==> config.mk <==
export PLATFORM = asap7
export DESIGN_NAME = list_fold_sum
export DESIGN_NICKNAME = d
export VERILOG_FILES = /design/src/rtl/list_fold_sum.sv
export SDC_FILE = /design/constraint.sdc
export NUM_CORES = 1
export LEC_CHECK = 0
export CORE_AREA = 1 1 9.9 10.1
export CORNER = BC
export DETAILED_ROUTE_END_ITERATION = 8
export DIE_AREA = 0 0 10.9 11.1
export DONT_BUFFER_PORTS = 1
export PLACE_DENSITY = 0.78
export SLEW_MARGIN = 20
export SYNTH_ARGS = -nofsm -noshare
export SYNTH_HDL_FRONTEND = slang
export SYNTH_SLANG_ARGS = --single-unit
==> constraint.sdc <==
# times in ps, capacitances in fF
create_clock -name clock -period 230 [get_ports clock]
set_input_delay 57.5 -clock clock [delete_from_list [all_inputs] [get_ports clock]]
set_output_delay 57.5 -clock clock [all_outputs]
set_load 0.5 [all_outputs]
==> src/rtl/list_fold_sum.sv <==
`default_nettype none
// list_fold_sum: pulls elements from a req/ack/eol list producer and folds them with wrapping addition.
// Optional macro FOLD_TIMEOUT_EN adds an ack timeout ending the call in an error state (port err).
module list_fold_sum #(
    parameter int DATA_W = 8,
    parameter int ACC_W  = 16
`ifdef FOLD_TIMEOUT_EN
    ,
    parameter int TIMEOUT = 1024
`endif
) (
    input  logic              clock,
    input  logic              reset_n,
    input  logic              ready,
    output logic              done,
    output logic [ACC_W-1:0]  result,
    output logic [15:0]       count,
    output logic              list_ready,
    output logic              req,
    input  logic              ack,
    input  logic              eol,
    input  logic [DATA_W-1:0] value
`ifdef FOLD_TIMEOUT_EN
    ,
    output logic              err
`endif
);

    typedef enum logic [2:0] {
        IDLE = 3'd0,
        REQ  = 3'd1,
        GAP  = 3'd2,
`ifdef FOLD_TIMEOUT_EN
        ERR  = 3'd4,
`endif
        DONE = 3'd3
    } state_t;

    state_t           state;
    logic [ACC_W-1:0] acc;

`ifdef FOLD_TIMEOUT_EN
    localparam int TO_W = $clog2(TIMEOUT + 1);
    logic [TO_W-1:0] wait_cnt;
`endif

    always_ff @(posedge clock) begin
        if (!reset_n) begin
            state      <= IDLE;
            done       <= 1'b0;
            req        <= 1'b0;
            list_ready <= 1'b0;
            result     <= '0;
            acc        <= '0;
            count      <= '0;
`ifdef FOLD_TIMEOUT_EN
            err        <= 1'b0;
            wait_cnt   <= '0;
`endif
        end else begin
            case (state)
                IDLE: begin
                    if (ready) begin
                        state      <= REQ;
                        acc        <= '0;
                        count      <= '0;
                        list_ready <= 1'b1;
                        req        <= 1'b1;
`ifdef FOLD_TIMEOUT_EN
                        wait_cnt   <= '0;
`endif
                    end
                end

                // A ready drop wins over a simultaneous ack: the call is abandoned.
                REQ: begin
                    if (!ready) begin
                        state      <= IDLE;
                        req        <= 1'b0;
                        list_ready <= 1'b0;
                    end else if (ack && !eol) begin
                        acc   <= acc + ACC_W'(value);
                        count <= count + 16'd1;
                        req   <= 1'b0;
                        state <= GAP;
                    end else if (ack) begin
                        result <= acc;
                        done   <= 1'b1;
                        req    <= 1'b0;
                        state  <= DONE;
                    end
`ifdef FOLD_TIMEOUT_EN
                    else if (wait_cnt == TO_W'(TIMEOUT - 1)) begin
                        state  <= ERR;
                        req    <= 1'b0;
                        done   <= 1'b1;
                        err    <= 1'b1;
                        result <= '1;
                    end else begin
                        wait_cnt <= wait_cnt + TO_W'(1);
                    end
`endif
                end

                // Wait for the producer to release ack before the next request.
                GAP: begin
                    if (!ready) begin
                        state      <= IDLE;
                        list_ready <= 1'b0;
                    end else if (!ack) begin
                        state <= REQ;
                        req   <= 1'b1;
`ifdef FOLD_TIMEOUT_EN
                        wait_cnt <= '0;
`endif
                    end
                end

                DONE: begin
                    if (!ready) begin
                        state      <= IDLE;
                        done       <= 1'b0;
                        list_ready <= 1'b0;
                    end
                end

`ifdef FOLD_TIMEOUT_EN
                ERR: begin
                    if (!ready) begin
                        state      <= IDLE;
                        done       <= 1'b0;
                        err        <= 1'b0;
                        list_ready <= 1'b0;
                    end
                end
`endif

                default: begin
                    state      <= IDLE;
                    req        <= 1'b0;
                    done       <= 1'b0;
                    list_ready <= 1'b0;
                end
            endcase
        end
    end

endmodule
`default_nettype wire

==> impl_metrics.tcl, run 1 <==
set metrics [dict create \
    grt_max_degree 32 \
    pwr_density_cell_nw_per_um2 14300 \
    arrival_ps 268 \
    clk_path_buf_depth 2 \
    ys_warn_count 1 \
    max-cap-violations 0 \
    setup_tns_ps -12.9 \
    synth_adder_area_share_pct 2.74 \
    synth_xor_area_share_pct 7.87 \
    cts_resized 0 \
    status "finished with violations" \
    synth_comb_area_leader "simple AND/OR/NAND/NOR gates" \
    worstMarginPinSlew_ps 65.2 \
    synth_compound_area_share_pct 16.4 \
    max_clock_freq_mhz 4280 \
    initial_utilization_pct 51.9 \
    synth.net_count 339 \
    io_pins 48 \
    die_area_um2 121 \
    clk_latency_ps 44 \
    synthSimpleGateAreaFrac_pct 26.7 \
    endpoint_kind "flop" \
    synthDistinctLibCells 38 \
    hold_ws_ps 8.73 \
    max-slew-margin-rel_pct 79.6 \
    grt.total_usage_pct 7.04 \
    final_util_pct 57.8 \
    wl_per_cell_um 1.68 \
    final_cell_area_um2 45.6 \
    synth_area_leaders "DFFHQNx1, XNOR2x2, NAND2x1, OA211x2, INVx1" \
    clock-root-buffer "BUFx2" \
    rsz0062_at_grt "yes" \
    gp_congestion 0.545 \
    finalHoldViolations 0 \
    die_w_um 10.9 \
    synth_ff_type "DFFHQNx1" \
    cts.sinks 53 \
    syn_inst 325 \
    num_vias 2726 \
    avgSynthCellArea_um2 0.126 \
    crit_fanout 5 \
    finClkSkew_ps 4.52 \
    setup_slack_ps -3.76 \
    cts_tree "done" \
    p_leak_nw 31.8 \
    coreArea_um2 78.9 \
    hp-class "in -> reg" \
    die_h_um 11.1 \
    violations "negative setup slack" \
    crit_type "reg -> reg" \
    synth.cell_area_um2 41.0 \
    total_power_mw 0.653 \
    htreeDepth 2 \
    cts_buffers 5 \
    dp_hpwl_um 541 \
    routed_wl_um 691 \
    fin_crit_ps 234 \
    setup_viol 5 \
    gr-total-overflow 0 \
    min_period_over_period_pct 102 \
    route.detailed.drc 0 \
    netlist.area_leader.share_pct 37.7 \
    slew_violations 0 \
    synth-seq-cells 53 \
    nets 358 \
    peakVddDrop_v 0.00466 \
    clkSlewWorstSetupHoldPaths_ps 38 \
    cp.required_ps 264 \
    cts_hold_buf 0 \
    antenna_cells_inserted 0 \
    area_delta_synth_final_pct 11.3 \
    drtIter0Drc 44 \
    firstDrtPassIters 2 \
    std_cell_rows 33 \
    layout-drive-gt1-share_pct 37.4 \
    place_area_um2 44.4 \
    pre_cts_ws_ps -9.89 \
    drtAntennaViolNets 0 \
    dp_cells 403 \
    startpoint_type "flop" \
    yosys.area.top_type "DFFHQNx1" \
    ys_async_sr_fraction_pct 0 \
    grt_pass1_vias 2604 \
    vias_per_cell 6.63 \
    port_buffers 0 \
    instances_no_fill 411 \
    grt_pass1_wl_um 1140 \
    ys_seq_area_share_pct 37.7 \
]
final cells by class:
| class | instances | area [um2] |
|---|---|---|
| clock inverters | 1 | 0.117 |
| fillers | 428 | 33.3 |
| flip-flops and latches | 53 | 15.5 |
| inverters | 55 | 2.46 |
| clock buffers | 7 | 1.04 |
| multi-input cells | 203 | 22.3 |
| repair buffers | 26 | 2.27 |
| well taps | 66 | 1.92 |
cells in the final DEF, fill, tap and decap left out, types with 3 or more instances in the layout:
cell and count:
INVx1 53, DFFHQNx1 52, NAND2x1 28, BUFx3 26
OA211x2 21, AND2x2 20, OR3x1 17, XNOR2x2 16
AND3x1 15, OA21x2 11, OAI21x1 9, MAJx2 7
NOR2x1 7, OR4x1 6, AO21x1 6, OR5x1 5
BUFx2 5, AO22x1 4, AND4x1 3, OR2x2 3
XOR2x2 3
per-layer routing:
metal	vias to the layer above	routed length [um]	track usage, %
M7	-	0	0
M6	0	0	0
M5	0	33	2.12
M4	33	85	3.38
M3	149	317	13.8
M2	1429	254	15.0
M1	1115	-	-
worst max-delay path, cell delays in order (launching register included):
cell,delay (ps)
DFFHQNx1,45
INVx1,11
AND2x4,16
FAx1,18
INVx1,11
MAJx2,21
AO221x1,26
AND3x4,23
NOR2x2,11
XOR2x2,26
AND2x2,14
synth_stat cells, drive strengths merged, types with 2 or more instances:
cell,instances
AND2,22
AND3,16
AND4,3
AO21,6
AO22,4
AOI21,2
BUF,14
DFFHQN,53
INV,55
MAJ,7
NAND2,29
NOR2,8
NOR3,2
OA21,11
OA211,21
OAI21,9
OR2,4
OR3,18
OR4,8
OR5,5
XNOR2,17
XOR2,3
kinds of logic (layout without fill, tap and decap cells):
family | Yosys count | count (layout)
compound gates | 58 | 58
buf+inv | 69 | 89
simple gates | 117 | 117
flops | 53 | 53
xor+xnor | 20 | 20
fa+ha+maj | 8 | 8
flip-flops by register name (all words and copies together), names as in the netlist:
| signal | count |
|---|---|
| result | 16 |
| done | 1 |
| req | 1 |
| list_ready | 1 |
| count | 16 |
| acc | 16 |
| state | 2 |
timing repair:
item                       CTS  global route
pin swaps                    4             2
cloned                       0             0
setup endpoints to repair    7             7
setup buffers                0             0
where the power goes:
group	internal [mW]	total (mW)	switching, mW
sequential	0.352	0.355	0.00256
clock	0.123	0.243	0.120
combinational	0.0276	0.0552	0.0276
total	0.503	0.653	0.150
worst paths after layout:
check / end / from / slack, ps / cells past startpoint
worst max-delay path: acc[8] / acc[0] / -4 / 10
worst min-delay path: state[1] / ready / 9 / 1
worst max register to register: acc[8] / acc[0] / -4 / 10
worst min register to register: count[14] / count[14] / 51 / 2
Power figures use the tool's default switching activity.
==> inputs of run 2 (changes only) <==
--- a/config.mk
+++ b/config.mk
@@ -5,10 +5,10 @@
 export SDC_FILE = /design/constraint.sdc
 export NUM_CORES = 1
 export LEC_CHECK = 0
-export CORE_AREA = 1 1 9.9 10.1
+export CORE_AREA = 1 1 8.5 11.7
 export CORNER = BC
 export DETAILED_ROUTE_END_ITERATION = 8
-export DIE_AREA = 0 0 10.9 11.1
+export DIE_AREA = 0 0 9.5 12.7
 export DONT_BUFFER_PORTS = 1
 export PLACE_DENSITY = 0.78
 export SLEW_MARGIN = 20
==> constraint.sdc (replaced) <==
# times in ps, capacitances in fF
create_clock -name clock -period 230 [get_ports clock]
set_input_delay 57.5 -clock clock [delete_from_list [all_inputs] [get_ports clock]]
set_output_delay 57.5 -clock clock [all_outputs]
set_load 2 [all_outputs]
==> impl_metrics.tcl, run 2 (same netlist as run 1, synthesis figures left out) <==
set metrics [dict create \
    max_clock_freq_mhz 4330 \
    rsz0062_at_grt "yes" \
    m2_usage_pct 14.5 \
    routed_wl_um 690 \
    setup_viol 5 \
    seqCellArea_um2 15.5 \
    startpoint_type "flop" \
    nets 359 \
    netSwitchingPower_mw 0.147 \
    grt_pass1_vias 2623 \
    layout-drive-gt1-share_pct 37.6 \
    clkSlewWorstSetupHoldPaths_ps 37 \
    area_delta_synth_final_pct 12.7 \
    cts_hold_buf 0 \
    die_w_um 9.50 \
    dp_hpwl_um 547 \
    final_util_pct 58.8 \
    max-slew-margin-rel_pct 79.7 \
    grt.total_usage_pct 7.36 \
    htreeDepth 2 \
    cts_resized 0 \
    pre_cts_ws_ps -7.64 \
    firstDrtPassIters 4 \
    drtAntennaViolNets 0 \
    hold_path_end "state[1]" \
    worstMarginPinSlew_ps 65.0 \
    internal-power_mw 0.531 \
    clk_path_buf_depth 2 \
    pwr_density_cell_nw_per_um2 14700 \
    antenna_cells_inserted 0 \
    finalHoldViolations 0 \
    finClkSkew_ps 5.07 \
    io_pins 48 \
    nFillCells 413 \
    p_comb_share_pct 8.4 \
    die_h_um 12.7 \
    crit_type "reg -> reg" \
    fin_crit_ps 231 \
    clk_latency_ps 44 \
    rr_worst_depth 11 \
    clkPwrFrac_pct 39.3 \
    r2r_slack_ps -1 \
    violations "negative setup slack" \
    grt_max_degree 32 \
    wl_per_cell_um 1.63 \
    grt_pass1_wl_um 1140 \
    min_period_over_period_pct 100 \
    power_frac_seq_pct 52.3 \
    cts_buffers 5 \
    vias_per_cell 6.33 \
    endpoint_kind "flop" \
    hold_ws_ps 7.46 \
    cp.required_ps 264 \
    port_buffers 0 \
    cts.sinks 53 \
    crit_fanout 5 \
    setup_slack_ps -1.09 \
    cts_tree "done" \
    slew_violations 0 \
    p_leak_nw 32.2 \
    holdPathStages 1 \
    gr-total-overflow 0 \
    layout_commonest_cell "INVx1" \
    status "finished with violations" \
    multiInputGateArea_um2 22.3 \
    route.detailed.drc 0 \
    gp_congestion 0.516 \
    coreArea_um2 78.5 \
    drtIter0Drc 21 \
    reg_top3 "acc x16, count x16, result x16" \
    peakVddDrop_v 0.00483 \
    std_cell_rows 39 \
    m3_usage_pct 15.9 \
    grt.busiest_layer "M3" \
    clock-root-buffer "BUFx2" \
    hp-start "ready" \
    hp-class "in -> reg" \
    die_area_um2 121 \
    grt_util_m4_pct 2.92 \
    timing.rr.end "acc[12]" \
    layout_common_cells "INVx1, DFFHQNx1, NAND2x1" \
    r2r_start "acc[0]" \
    max-cap-violations 0 \
    num_vias 2682 \
    initial_utilization_pct 52.2 \
    arrival_ps 265 \
    switching_share_pct 21.7 \
]
-- run 2: stage by stage --
step	std cells	cell area (um2)	setup TNS (ps)	power, mW
floorplan	325	41.4	-19.8	0.422
global placement	415	44.8	-34.5	0.424
detailed placement	415	44.8	-44.6	0.425
CTS	424	46.2	-0.183	0.682
global route	424	46.2	-58.3	0.694
finish	424	46.2	-2.95	0.679
-- run 2: power by group through the flow --
| stage | combinational, mW | sequential, mW | clock (mW) |
|---|---|---|---|
| floorplan | 0.0534 | 0.369 | 0 |
| global placement | 0.0560 | 0.368 | 0 |
| detailed placement | 0.0567 | 0.368 | 0 |
| CTS | 0.0572 | 0.355 | 0.270 |
| global route | 0.0597 | 0.355 | 0.279 |
| finish | 0.0569 | 0.355 | 0.267 |
-- run 2: how the worst max path moves through the flow --
stage / start / to
floorplan: value[0] / acc[8]
global placement: value[0] / acc[10]
detailed placement: value[0] / acc[10]
CTS: acc[0] / acc[8]
global route: acc[0] / acc[12]
finish: acc[0] / acc[12]
-- run 2: area by class of cell --
cell class / count / area share (%)
Tap cell: 78 / 4.93
Timing Repair Buffer: 27 / 5.12
Multi-Input combinational cell: 203 / 48.3
Clock buffer: 8 / 2.84
Inverter: 55 / 5.34
Sequential cell: 53 / 33.5
-- run 2: layer usage --
layer,routed length [um],share of wire (%)
M2,234,34
M3,356,52
M4,73,11
M5,26,3.8
M6,0,0
M7,0,0
-- run 2: what timing repair did --
action	CTS	global route
setup buffers	1	0
endpoints found under the setup margin	5	8
pin swaps	4	4
-- run 2: worst max-delay path, stage by stage, from the launching register on --
cell	delay [ps]
DFFHQNx1	43
INVx1	12
AND2x4	16
FAx1	15
INVx1	11
MAJx2	19
AO221x1	24
AND3x4	25
NOR2x2	11
BUFx3	16
OAI21x1	8
AND3x1	19
==> inputs of run 3 (changes only) <==
--- a/config.mk
+++ b/config.mk
@@ -5,12 +5,14 @@
 export SDC_FILE = /design/constraint.sdc
 export NUM_CORES = 1
 export LEC_CHECK = 0
-export CORE_AREA = 1 1 8.5 11.7
+export CAP_MARGIN = 10
+export CORE_AREA = 1.5 1.5 9 12.2
 export CORNER = BC
 export DETAILED_ROUTE_END_ITERATION = 8
-export DIE_AREA = 0 0 9.5 12.7
+export DIE_AREA = 0 0 10.5 13.7
 export DONT_BUFFER_PORTS = 1
 export PLACE_DENSITY = 0.78
+export SETUP_SLACK_MARGIN = 30.0
 export SLEW_MARGIN = 20
 export SYNTH_ARGS = -nofsm -noshare
 export SYNTH_HDL_FRONTEND = slang
==> impl_metrics.tcl, run 3 (same netlist as run 1, synthesis figures left out) <==
set metrics [dict create \
    dp_hpwl_um 564 \
    clock-root-buffer "BUFx2" \
    grt.busiest_layer "M3" \
    worstMarginPinSlew_ps 66.7 \
    drtAntennaViolNets 0 \
    coreArea_um2 78.5 \
    die_w_um 10.5 \
    die_h_um 13.7 \
    initial_utilization_pct 52.2 \
    firstDrtPassIters 3 \
    setup_slack_ps -2.05 \
    cts.sinks 53 \
    gp_congestion 0.523 \
    num_vias 2811 \
    violations "negative setup slack" \
    setup_viol 6 \
    port_buffers 0 \
    m2_usage_pct 11.9 \
    max_clock_freq_mhz 4310 \
    max-cap-violations 0 \
    cts_tree "done" \
    routed_wl_um 737 \
    layout-drive-gt1-share_pct 40.6 \
    status "finished with violations" \
    grt_util_m4_pct 3.19 \
    die_area_um2 144 \
    final_cell_area_um2 47.4 \
    rsz0062_at_grt "yes" \
    final_util_pct 60.4 \
    finClkSkew_ps 4.42 \
    gr-total-overflow 0 \
    min_period_over_period_pct 101 \
    max-slew-margin-rel_pct 79.2 \
    clk_path_buf_depth 2 \
    io_pins 48 \
    cts_buffers 5 \
    area_delta_synth_final_pct 15.7 \
    startpoint_type "flop" \
    wl_per_cell_um 1.68 \
    reg_top3 "acc x16, count x16, result x16" \
    std_cell_rows 39 \
    clk_latency_ps 44 \
    wl_m2_um 260 \
    crit_type "reg -> reg" \
    wl_m4_um 71 \
    grt_pass1_wl_um 1190 \
    finalHoldViolations 0 \
    pwr_density_cell_nw_per_um2 12700 \
    hp-class "in -> reg" \
    endpoint_kind "flop" \
    grt_max_degree 33 \
    vias_per_cell 6.39 \
    m3_usage_pct 13.6 \
    route.detailed.drc 0 \
    place_area_um2 44.7 \
    slew_violations 0 \
    wl_m3_um 379 \
    p_leak_nw 34.6 \
    peakVddDrop_v 0.00354 \
    fin_crit_ps 232 \
    grt.total_usage_pct 6.31 \
    crit_fanout 4 \
    arrival_ps 267 \
    antenna_cells_inserted 0 \
    grt_pass1_vias 2625 \
    nets 375 \
    clkSlewWorstSetupHoldPaths_ps 35 \
    drtIter0Drc 73 \
    cp.required_ps 264 \
    htreeDepth 2 \
    layout_common_cells "INVx1, DFFHQNx1, BUFx3" \
]
[run 3: changes by cell type in the layout (fill, tap and decap cells not counted), sizes merged]
cell / delta
BUF: +15
INV: +1
[run 3: worst paths after layout]
path                                 from   endpoint  slack [ps]  depth (start not counted)
worst max-delay path               acc[0]    acc[13]          -2                         10
worst min-delay path                ready   state[1]           8                          1
worst max register to register     acc[0]    acc[13]          -2                         10
worst min register to register  count[14]  count[14]          49                          2
[run 3: per-layer routing]
| layer | vias up | share of wire (%) |
|---|---|---|
| M7 | - | 0 |
| M6 | 0 | 0 |
| M5 | 0 | 3.7 |
| M4 | 31 | 9.6 |
| M3 | 132 | 51 |
| M2 | 1499 | 35 |
| M1 | 1149 | - |
[run 3: cell type report]
type / instances / area, um2
Fill cell: 397 / 31.1
Multi-Input combinational cell: 203 / 22.4
Sequential cell: 53 / 15.5
Timing Repair Buffer: 43 / 3.88
Inverter: 55 / 2.49
Tap cell: 78 / 2.27
Clock buffer: 7 / 0.714
Clock inverter: 1 / 0.102
[run 3: critical path: stages (launching register included)]
cell,delay (ps)
DFFHQNx1,44
INVx1,11
AND2x4,16
FAx1,18
INVx1,11
MAJx2,21
AO221x1,25
AND3x4,24
OA21x2,18
XNOR2x2,20
AND2x2,14
[run 3: per-stage QoR]
step	power, mW	cells	TNS [ps]	hold WS (ps)	worst slack [ps]
finish	0.603	440	-6.58	8.12	-2.05
global route	0.617	440	-50.3	5.09	-7.70
CTS	0.605	436	0	7.45	0.838
detailed placement	0.425	413	-60.7	47.3	-9.66
global placement	0.424	413	-52.6	46.3	-8.95
floorplan	0.422	325	-19.8	45.0	-4.64
[run 3: where the power goes]
group | switching (mW) | leakage (nW) | internal, mW | total, mW
sequential | 0.00245 | 8.76 | 0.352 | 0.355
combinational | 0.0299 | 25.2 | 0.0289 | 0.0589
clock | 0.115 | 0.614 | 0.0742 | 0.189
[run 3: what timing repair did]
item	CTS	global route
pin swaps	19	7
endpoints found under the setup margin	15	19
hold endpoints to repair	0	0
hold buffers	0	0
resized for setup	2	1
setup buffers	15	4
